$ cat config.mk
export PLATFORM = ihp-sg13g2
export DESIGN_NAME = if_stage
export DESIGN_NICKNAME = d
export VERILOG_FILES = /design/src/rtl/if_pkg.sv /design/src/rtl/fetch_fifo.sv /design/src/rtl/if_stage.sv
export SDC_FILE = /design/constraint.sdc
export NUM_CORES = 1
export LEC_CHECK = 0
export BUFFER_PORTS_ARGS = -buffer_cell sg13g2_buf_2
export CAP_MARGIN = 20
export CORE_AREA = 24 24 226 229
export CTS_CLUSTER_DIAMETER = 80
export CTS_CLUSTER_SIZE = 8
export DETAILED_ROUTE_END_ITERATION = 7
export DIE_AREA = 0 0 250 253
export PLACE_DENSITY_LB_ADDON = 0.12
export REMOVE_ABC_BUFFERS = 1
export SLEW_MARGIN = 15
export SYNTH_ARGS = -nofsm -noshare
export SYNTH_HDL_FRONTEND = slang
export SYNTH_SLANG_ARGS = --single-unit
$ cat constraint.sdc
create_clock -name clk -period 1.6 [get_ports clk]
set_input_delay 0.24 -clock clk [delete_from_list [all_inputs] [get_ports clk]]
set_output_delay 0.24 -clock clk [all_outputs]
set_load 0.05 [all_outputs]
$ cat src/rtl/if_pkg.sv
// Shared types and defaults for the instruction fetch stage.
// Latency: n/a (types and constants only).
// Backpressure: n/a.
package if_pkg;

  localparam int unsigned      XLEN         = 32;
  localparam logic [XLEN-1:0]  RESET_PC_DEF = 32'h0000_0000;
  localparam int unsigned      PC_STEP_DEF  = 4;
  localparam int unsigned      FETCH_DEPTH  = 2;

  // S_DROP: a request issued before a redirect is still in flight; its data is stale
  typedef enum logic {
    S_REQ  = 1'b0,
    S_DROP = 1'b1
  } if_state_t;

  typedef struct packed {
    logic [XLEN-1:0] instr;
    logic [XLEN-1:0] pc;
  } fetch_entry_t;

endpackage

$ cat src/rtl/fetch_fifo.sv
// Small FIFO holding fetched {instruction, pc} pairs; head is presented directly.
// Latency: an entry pushed on cycle t is visible at the head on cycle t+1.
// Backpressure: caller must not push when full unless popping the same cycle; flush wins.
module fetch_fifo #(
  parameter  int unsigned N     = 32,
  parameter  int unsigned DEPTH = 2,
  localparam int unsigned AW    = (DEPTH > 1) ? $clog2(DEPTH) : 1,
  localparam int unsigned CW    = $clog2(DEPTH + 1)
) (
  input  logic          clk,
  input  logic          rst_n,
  input  logic          push,
  input  logic          pop,
  input  logic          flush,
  input  logic [N-1:0]  push_instr,
  input  logic [N-1:0]  push_pc,
  output logic [N-1:0]  head_instr,
  output logic [N-1:0]  head_pc,
  output logic          full,
  output logic          empty,
  output logic [CW-1:0] count
);

  logic [N-1:0]  instr_mem [DEPTH];
  logic [N-1:0]  pc_mem    [DEPTH];
  logic [AW-1:0] rd_ptr;
  logic [AW-1:0] wr_ptr;
  logic          do_push;
  logic          do_pop;

  function automatic logic [AW-1:0] ptr_inc(input logic [AW-1:0] p);
    return (p == AW'(DEPTH - 1)) ? '0 : p + AW'(1);
  endfunction

  assign full       = (count == CW'(DEPTH));
  assign empty      = (count == '0);
  assign do_pop     = pop && !empty;
  assign do_push    = push && (!full || do_pop);
  assign head_instr = instr_mem[rd_ptr];
  assign head_pc    = pc_mem[rd_ptr];

  // Pointer and occupancy tracking; flush empties the queue in one cycle
  always_ff @(posedge clk or negedge rst_n) begin
    if (!rst_n) begin
      rd_ptr <= '0;
      wr_ptr <= '0;
      count  <= '0;
    end else if (flush) begin
      rd_ptr <= '0;
      wr_ptr <= '0;
      count  <= '0;
    end else begin
      if (do_push) wr_ptr <= ptr_inc(wr_ptr);
      if (do_pop)  rd_ptr <= ptr_inc(rd_ptr);
      count <= count + CW'(do_push) - CW'(do_pop);
    end
  end

  // Entry storage; cleared on reset so the head reads zero until the first fetch
  always_ff @(posedge clk or negedge rst_n) begin
    if (!rst_n) begin
      for (int i = 0; i < int'(DEPTH); i++) begin
        instr_mem[i] <= '0;
        pc_mem[i]    <= '0;
      end
    end else if (do_push && !flush) begin
      instr_mem[wr_ptr] <= push_instr;
      pc_mem[wr_ptr]    <= push_pc;
    end
  end

  a_no_overflow: assert property (@(posedge clk) disable iff (!rst_n) !(push && full && !pop));

endmodule

$ cat src/rtl/if_stage.sv
// Instruction fetch: owns the PC, fetches over req/ack, buffers up to two words for decode.
// Latency: word acked in cycle t is presented on cycle t+1; redirect target no earlier than t+2.
// Backpressure: stall holds the head; new requests stop once the buffer would be full.
module if_stage import if_pkg::*; #(
  parameter int unsigned   N        = XLEN,
  parameter logic [N-1:0]  RESET_PC = RESET_PC_DEF,
  parameter int unsigned   PC_STEP  = PC_STEP_DEF
) (
  input  logic         clk,
  input  logic         reset,
  input  logic         stall,
  input  logic         redirect,
  input  logic [N-1:0] redirect_pc,
  output logic         imem_req,
  output logic [N-1:0] imem_addr,
  input  logic         imem_ack,
  input  logic [N-1:0] imem_rdata,
  output logic [N-1:0] instruction,
  output logic [N-1:0] pc_out,
  output logic         valid
);

  localparam int unsigned CW = $clog2(FETCH_DEPTH + 1);

  if_state_t     state;
  if_state_t     state_nxt;
  logic [N-1:0]  pc;
  logic [N-1:0]  pc_nxt;
  logic [N-1:0]  req_addr;
  logic          req_q;
  logic          req_nxt;
  logic          issue;
  logic          push;
  logic          pop;
  logic          fifo_full;
  logic          fifo_empty;
  logic [CW-1:0] fifo_count;
  logic [CW-1:0] count_after;
  logic [N-1:0]  head_instr;
  logic [N-1:0]  head_pc;

  assign imem_req    = req_q;
  assign imem_addr   = req_addr;
  assign valid       = !fifo_empty;
  assign instruction = head_instr;
  assign pc_out      = head_pc;
  assign pop         = valid && !stall;
  // Only a response to a request of the current stream is kept, and never alongside a redirect
  assign push        = req_q && imem_ack && (state == S_REQ) && !redirect;

  // Next PC, FSM transition, and whether a new request starts at this edge
  always_comb begin
    state_nxt   = state;
    pc_nxt      = pc;
    req_nxt     = req_q;
    count_after = fifo_count;
    issue       = 1'b0;

    if (redirect)  pc_nxt = redirect_pc;
    else if (push) pc_nxt = pc + N'(PC_STEP);

    case (state)
      S_REQ:   if (redirect && req_q && !imem_ack) state_nxt = S_DROP;
      S_DROP:  if (req_q && imem_ack)              state_nxt = S_REQ;
      default:                                     state_nxt = S_REQ;
    endcase

    if (redirect) count_after = '0;
    else          count_after = fifo_count + CW'(push) - CW'(pop);

    if (req_q && imem_ack) req_nxt = 1'b0;
    // A new request needs the bus free and a buffer slot guaranteed for its response
    issue = (!req_q || imem_ack) && (count_after < CW'(FETCH_DEPTH));
    if (issue) req_nxt = 1'b1;
  end

  // PC, request and FSM state registers
  always_ff @(posedge clk or negedge reset) begin
    if (!reset) begin
      state    <= S_REQ;
      pc       <= RESET_PC;
      req_addr <= RESET_PC;
      req_q    <= 1'b0;
    end else begin
      state <= state_nxt;
      pc    <= pc_nxt;
      req_q <= req_nxt;
      if (issue) req_addr <= pc_nxt;
    end
  end

  fetch_fifo #(
    .N     (N),
    .DEPTH (FETCH_DEPTH)
  ) u_fifo (
    .clk        (clk),
    .rst_n      (reset),
    .push       (push),
    .pop        (pop),
    .flush      (redirect),
    .push_instr (imem_rdata),
    .push_pc    (req_addr),
    .head_instr (head_instr),
    .head_pc    (head_pc),
    .full       (fifo_full),
    .empty      (fifo_empty),
    .count      (fifo_count)
  );

  a_gated_push: assert property (@(posedge clk) disable iff (!reset) !(push && fifo_full));

endmodule

Word-level counts from Yosys, hierarchy flattened
Cells that the tools add are included.
- $add $sub $neg: 7
- $mul: 0
- div/mod/pow operators: 0
- magnitude comparators: 4
- eq/ne operators: 1
- shifts and indexed selects: 0
- multiplexer cells: 25
- bitwise gates (word level): 3
- reduce and logical (&&, ||, !) cells: 23
- operators by type and width (operator ; number):
    32-bit two-way mux ; 9
    64-bit bitwise mux ; 2
    32-bit by 3-bit adder with 32-bit output, second input constant ; 1
    32-bit demux with 1-bit select ; 1
    1-bit logical AND ; 11
    1-bit two-way mux ; 10
    1-bit logical NOT ; 6
    2-bit nonzero test ; 3
    2-bit by 1-bit adder with 2-bit output ; 2
    2-bit greater-or-equal comparator, second input constant ; 2
    2-bit two-way mux ; 2
    1-bit NOT with 2-bit output ; 2
    2-bit by 1-bit subtractor with 2-bit output ; 2
    1-bit adder, second input constant ; 2
    2-bit equality test, second input constant ; 1
    2-bit logical NOT ; 1
    1-bit logical OR ; 2
    2-bit by 1-bit < comparator with 1-bit output, second input constant ; 1
    2-bit < comparator, second input constant ; 1
    1-bit case mux with 2 select lines ; 1
    1-bit NOT ; 1
- flip-flop bits (word level): 198
- bits in latches: 0
- memory bits (writable): 0
- bits in read-only memories: 0
- input port bits: 69
- output and inout bits: 98
- word-level logic and storage cells: 74
- memories kept: 0

Longest topological paths before layout
Gate-level depths: netlist (run 1).
- depth after elaboration: 9
- mapped depth: 9
- depth with buffers taken out: 6

Cells and area by module
Synthesis (run 1) repeated with hierarchy kept, for this count alone.
- cells, all modules: 675
- area total of the unflattened synthesis: 16525.4 sq um
- by module, submodules not included (module ; instances ; cells an instance ; area an instance (sq um) ; sequential area each (sq um)):
    fetch_fifo ; 1 ; 372 ; 10706.8 ; 6466.5
    if_stage ; 1 ; 303 ; 5818.6 ; 3233.3

Worst setup path before layout (run 1)
No wires, ideal clock.
- path kind: reg2reg
- start point: register req_q (netlist: imem_req)
- end point: register req_addr[17] (netlist: imem_addr[17])
- library setup time: 0.124 ns
- arrival time: 1.441 ns
- data required time: 1.476 ns
- slack: 0.036 ns
- stages on the path, launching flop included: 9
- path buffers: 2
- clock period less this slack: 1.564 ns
- cells stage by stage: dfrbpq_1 buf_8 nand3b_1 buf_4 nor4_2 nand4_1 xnor2_1 mux2_1 mux2_1
- RTL lines (element ; line ; source):
    start: declaration ; if_stage.sv:30 ; logic req_q;
    start signal: assignment ; if_stage.sv:87 ; req_q <= req_nxt;
    1-bit logical AND (3 in a row) ; if_stage.sv:49 ; assign push = req_q && imem_ack && (state == S_REQ) && !redirect;
    32-bit two-way mux ; if_stage.sv:60 ; else if (push) pc_nxt = pc + N'(PC_STEP);
    32-bit two-way mux ; if_stage.sv:59 ; if (redirect) pc_nxt = redirect_pc;
    net pc_nxt[17] ; if_stage.sv:28 ; logic [N-1:0] pc_nxt;
    end signal: assignment ; if_stage.sv:88 ; if (issue) req_addr <= pc_nxt;
    end: declaration ; if_stage.sv:29 ; logic [N-1:0] req_addr;
The timed path passes the listed nets, and every way through them passes these cells.
A chain may end at the register's enable or synchronous reset.

Worst setup path after layout (run 1)
- start point: register pc[7]
- end point: register req_addr[24] (netlist: imem_addr[24])
- word-level cells in the longest chain between the ends: 3
- ends and longest elaborated chain (element ; line ; source):
    start: declaration ; if_stage.sv:27 ; logic [N-1:0] pc;
    start signal: assignment ; if_stage.sv:86 ; pc <= pc_nxt;
    32-bit by 3-bit adder with 32-bit output ; if_stage.sv:60 ;
    32-bit two-way mux ; if_stage.sv:60 ;
    32-bit two-way mux ; if_stage.sv:59 ;
    net pc_nxt[24] ; if_stage.sv:28 ;
The timed path passes the listed nets, and every way through them passes these cells.

==> flow_summary.yaml, run 1 <==
layout:
  seq_area_um2: 9700
  drive_gt1_frac: 0.3000
  diodes: 0
  syn_to_final_growth_pct: 23.30
  nets: 975
  fill_cells: 2212
  multi_input_area_um2: 5946
yosys:
  synth_cell_types: 30
  ys.flop_type: "dfrbpq_1"
  yosysSeqAreaShare: 0.6044
  yosysMostFrequentCell: "mux2_1"
  netlist_area_um2: 16050
  syn_avg_cell_area_um2: 25.72
  yosys_warnings: 1
  netlist_top_cells_count: "mux2_1, dfrbpq_1, nand2_1, buf_1, xor2_1"
  synth_area_leaders: "dfrbpq_1, mux2_1, xor2_1, xnor2_1, nand2_1"
  synth_top_area_cell: "dfrbpq_1"
  syn_inst: 624
  ys_ff_latch: 198
  synth_top_area_share: 0.6044
worst_setup_path:
  path_class: "reg -> reg"
  r2r-start: "pc[7]"
  ff2ff_setup_slack_ns: 0.09
  crit_fanout: 8
  start_kind: "flop"
  cp_slowest_cell: "dfrbpq_1"
  cp_cell_sequence: "and4_2, nand4_1, buf_4, buf_1, nor3_1, xnor2_1, o21ai_1, mux2_1"
  slowest_delay_ns: 0.23
  critPathCaptureType: "flop"
  crit_start: "pc[7]"
  required_ns: 1.85
  critPathArrivalTime_ns: 1.76
hold_path:
  min_from: "imem_ack"
  min_path_type: "in -> reg"
sta:
  finalHoldViolCount: 0
  setup_slack_ns: 0.09040
  drv_slew: 0
  drv_fanout: 1
  tightest_slew_ns: 0.2799
  fmax_ghz: 0.6624
  setup_viol: 0
  fin_crit_sh: 0.9435
  period_needed_ns: 1.510
  slew_headroom: 0.8884
  fin_worst_skew_ns: 0.007201
cts:
  tritoncts: "done"
  clk_latency_ns: 0.37
  root_buffer: "buf_8"
  cts_made_buffers: 49
  cts_sinks: 198
  h-tree-depth: 5
  clk_pin_slew_ns: 0.03
  cts_buffer_depth: 3
placement:
  io_buffers: 166
  place.gp.congestion: 0.5596
  post-dp-hpwl_mm: 25.53
  place_ws_ns: -0.03265
global_route:
  grt_usage: 0.06800
  antenna_found_initial: 0
  gr-total-overflow: 0
  grt_pass1_vias: 6434
  grt_first_pass_wirelength_mm: 48.78
  grt_max_degree: 17
die:
  dieWidth_um: 250
  num_io_pins: 167
  row_count: 53
  start_util: 0.3973
  dieArea_um2: 63250
  core_area_um2: 40390
  dieHeight_um: 253
  tap_cells: 0
power_and_ir_drop:
  p_sw_mw: 3.935
  sw_frac_of_total: 0.2329
  intPower_mw: 12.96
  pwr-share-seq: 0.535
  p_per_area_nw_per_um2: 853.7
  pwr-share-clk: 0.265
  vdd_drop_max_mv: 15.69
  pwr-share-comb: 0.200
  power.leakage_nw: 1444
  total_power_mw: 16.89
route:
  wl_per_cell_um: 36.41
  num_vias: 5689
  drcViolationCount: 0
  wl_metal3_mm: 15.82
  dr.pass1.iters: 5
  ant_nets: 0
  metal4WireLength_um: 202
  dr.first_iter.drc_count: 257
  wl_metal2_mm: 17.11
  drt_wl_total_mm: 33.13
  viasPerCell: 6.252
status:
  violations: "fanout limit"
  status: "finished with violations"
flow_run:
  cap_violations: 0
## path summary, 6_finish.rpt
check | endpoint | cells after the start
min in group asynchronous | u_fifo.pc_mem[47] | 2
min reg2reg | u_fifo.pc_mem[60] | 1
max reg2reg | imem_addr[24] | 8
min | imem_req | 2
max | imem_addr[24] | 8
max in group asynchronous | pc[27] | 4
## routing by layer
metal | global-route usage | part of all wire | up-vias
Metal5 | 0 | 0 | -
Metal1 | - | - | 2959
Metal4 | 0 | 0.0061 | 0
Metal2 | 0.1570 | 0.52 | 2697
Metal3 | 0.1181 | 0.48 | 33
## area by class of cell
class,instances,area share
timing repair buffer,270,0.1297
clock inverter,6,0.001650
multi-input combinational,380,0.3005
inverter,7,0.001926
clock buffer,49,0.07601
sequential,198,0.4902
## flip-flops by register name, indices dropped and copies added, names as in the netlist
| name | count |
|---|---|
| imem_addr | 32 |
| imem_req | 1 |
| pc | 32 |
| state | 1 |
| u_fifo.count | 2 |
| u_fifo.instr_mem | 64 |
| u_fifo.pc_mem | 64 |
| u_fifo.rd_ptr | 1 |
| u_fifo.wr_ptr | 1 |
## power by group through the flow
| stage | sequential (mW) | combinational, mW | clock (mW) |
|---|---|---|---|
| 2_1_floorplan | 9.12 | 2.33 | 0 |
| 3_3_place_gp | 9.04 | 3.38 | 0 |
| 3_5_place_dp | 9.10 | 3.40 | 0 |
| 4_1_cts | 9.05 | 3.43 | 4.53 |
| 5_1_grt | 9.16 | 3.59 | 4.75 |
| 6_report | 9.04 | 3.37 | 4.48 |
## per-stage QoR
stage	TNS, ns	cells	utilization	hold WS (ns)	area (µm²)
final	0	910	0.4899	0.05029	19790
after global routing	-0.03681	910	0.4899	0.02438	19790
after CTS	0	907	0.4868	0.02655	19660
after detailed placement	-0.08095	852	0.4484	0.3092	18110
after global placement	-0.1298	852	0.4484	0.3081	18110
after floorplan	-308.66	585	-	0.2883	15630
## cells by family (layout without fill, tap and decap cells)
logic type,count (synthesis),in the layout,share of synthesized area
muxes,241,241,0.2725
DFF,198,198,0.6044
and+or+nand+nor,82,82,0.05042
buffers and inverters,46,332,0.02860
xor gates and xnor gates,33,33,0.02985
AOI/OAI and AO/OA,24,24,0.01425
## cells in the final DEF (no fill, tap or decap), types with 2 or more instances in the layout
cell type / n
or2_1: 3
and2_1: 5
nor2_1: 3
mux2_1: 241
dfrbpq_1: 198
xor2_1: 19
nand2_1: 25
nand3_1: 10
nor4_1: 3
a21oi_1: 6
nor4_2: 7
buf_4: 19
nand2b_1: 2
nand3b_1: 3
nor3_1: 2
buf_16: 16
buf_2: 187
inv_1: 13
buf_1: 56
o21ai_1: 16
xnor2_1: 14
buf_8: 41
nand4_1: 9
and4_1: 6
## worst max-delay path: cells and delay by family, from the launching register on
| kind | cells | cell delay, ns |
|---|---|---|
| xor gates and xnor gates | 1 | 0.13 |
| DFF | 1 | 0.23 |
| and+or+nand+nor | 3 | 0.54 |
| buffers and inverters | 2 | 0.26 |
| muxes | 1 | 0.12 |
| AOI/OAI and AO/OA | 1 | 0.10 |
## repair_timing
action / CTS / global route
gates resized for setup: 6 / 13
endpoints found under the setup margin: 29 / 37
setup buffers: 0 / 3
pin swaps: 1 / 2
hold buffers: 0 / 0
No activity file was read; power rests on OpenSTA's default activity.
==> inputs of run 2 (changes only) <==
==> constraint.sdc (replaced) <==
create_clock -name clk -period 1.6 [get_ports clk]
set_input_delay 0.48 -clock clk [delete_from_list [all_inputs] [get_ports clk]]
set_output_delay 0.48 -clock clk [all_outputs]
set_load 0.05 [all_outputs]
==> flow_summary.yaml, run 2 (synthesis gave the netlist of run 1 again) <==
power_and_ir_drop:
  vdd_drop_max_mv: 13.23
  total_power_mw: 17.32
  power.leakage_nw: 1407
  p_per_area_nw_per_um2: 831.1
die:
  dieWidth_um: 250
  row_count: 53
  tap_cells: 0
  dieArea_um2: 63250
  dieHeight_um: 253
  start_util: 0.3973
  num_io_pins: 167
  core_area_um2: 40390
global_route:
  gr-total-overflow: 0
  grt_first_pass_wirelength_mm: 49.87
  grt_max_degree: 17
  grt_usage: 0.06890
  antenna_found_initial: 0
  grt_pass1_vias: 6771
route:
  ant_nets: 0
  wl_per_cell_um: 35.09
  metal4WireLength_um: 109
  drt_wl_total_mm: 32.92
  num_vias: 5766
  viasPerCell: 6.147
  drcViolationCount: 0
  dr.first_iter.drc_count: 202
  wl_metal2_mm: 16.80
  dr.pass1.iters: 4
  wl_metal3_mm: 16.00
sta:
  setup_slack_ns: 0.03272
  fin_crit_sh: 0.9795
  timing.hold.ws_ns: 0.2993
  fin_worst_skew_ns: 0.007799
  fmax_ghz: 0.6380
  tightest_slew_ns: 0.2439
  finalHoldViolCount: 0
  period_needed_ns: 1.567
  setup_viol: 0
  drv_slew: 0
  drv_fanout: 1
  rsz0062_at_grt: "true"
  slew_headroom: 0.9027
worst_setup_path:
  crit_buf_inv: 3
  r2r-start: "pc[9]"
  critPathArrivalTime_ns: 1.09
  cp_num_cells: 4
  crit_path_end: "pc_out[21]"
  slowest_delay_ns: 0.21
  critPathTopFamily: "buffers and inverters"
  crit_fanout: 8
  required_ns: 1.12
  ff2ff_setup_slack_ns: 0.06
  cp_cell_sequence: "buf_8, buf_16, mux2_2, buf_8"
  path_class: "reg -> out"
  crit_top_cell: "buf_8"
  crit_start: "u_fifo.rd_ptr"
  cp_slowest_cell: "dfrbpq_2"
  critPathCaptureType: "primary output"
  reg2reg_to: "imem_addr[31]"
  rr_worst_depth: 7
  start_kind: "flop"
layout:
  drive_gt1_frac: 0.3134
  syn_to_final_growth_pct: 29.87
  layout_commonest_cell: "mux2_1"
  fin_area_um2: 20840
  reg.largest.list: "u_fifo.instr_mem: 64 flops, u_fifo.pc_mem: 64 flops"
  fill_cells: 2157
  nets: 1003
  final_cell_mix: "mux2_1, dfrbpq_1, buf_2"
  diodes: 0
cts:
  cts_buffer_depth: 3
  cts_made_buffers: 49
  root_buffer: "buf_8"
  cts_sinks: 198
  clk_pin_slew_ns: 0.03
  h-tree-depth: 5
  tritoncts: "done"
  clk_latency_ns: 0.37
placement:
  post-dp-hpwl_mm: 25.56
  place_ws_ns: -0.2147
  placed_area_um2: 18610
  io_buffers: 166
  place.gp.congestion: 0.5630
status:
  status: "finished with violations"
  violations: "fanout limit"
hold_path:
  min_path_type: "in -> reg"
flow_run:
  cap_violations: 0
==> run 2: layout make-up <==
class                      instances  area (µm²)  share of cell area
multi-input combinational        380        5946              0.2853
clock inverter                     6       32.66            0.001567
clock buffer                      49        1504             0.07217
timing repair buffer             298        3620              0.1737
sequential                       198        9702              0.4655
inverter                           7       38.10            0.001828
==> run 2: metrics by stage <==
stage,util,setup TNS [ns],instances
2_1_floorplan,-,-328.85,585
3_3_place_gp,0.4608,-19.85,879
3_5_place_dp,0.4608,-24.78,879
4_1_cts,0.5108,-0.01531,936
5_1_grt,0.5160,-0.7915,938
6_report,0.5160,0,938
==> run 2: worst min-delay path by stage <==
| stage | to | startpoint | depth (start not counted) |
|---|---|---|---|
| finish | pc[2] | redirect_pc[2] | 3 |
| global route | u_fifo.instr_mem[9] | imem_rdata[9] | 2 |
| CTS | u_fifo.instr_mem[57] | imem_rdata[25] | 2 |
| detailed placement | u_fifo.pc_mem[12] | u_fifo.pc_mem[12] | 1 |
| global placement | u_fifo.instr_mem[60] | u_fifo.instr_mem[60] | 1 |
| floorplan | state | state | 2 |
==> run 2: report_power, final <==
group,switching (mW),internal (mW),total (mW)
clock,1.52,2.98,4.50
sequential,0.529,8.50,9.03
combinational,1.95,1.85,3.80
total,3.99,13.3,17.3
==> run 2: repair_timing <==
action / 4_1_cts / 5_1_grt
pin swaps: 1 / 1
endpoints found under the setup margin: 63 / 118
hold buffers: 0 / 0
setup buffers: 2 / 2
gates resized for setup: 83 / 27
==> run 2: worst reg2reg max path, delay by kind of cell, from the launching register on <==
kind	cells	stage delay, ns
and+or+nand+nor	3	0.69
muxes	2	0.25
DFF	1	0.21
buffers and inverters	1	0.18
xor gates and xnor gates	1	0.10
==> run 2: routing by layer <==
layer | track usage | share of wire | vias up
Metal4 | 0 | 0.0033 | 0
Metal1 | - | - | 3014
Metal5 | 0 | 0 | -
Metal3 | 0.1220 | 0.49 | 24
Metal2 | 0.1563 | 0.51 | 2728
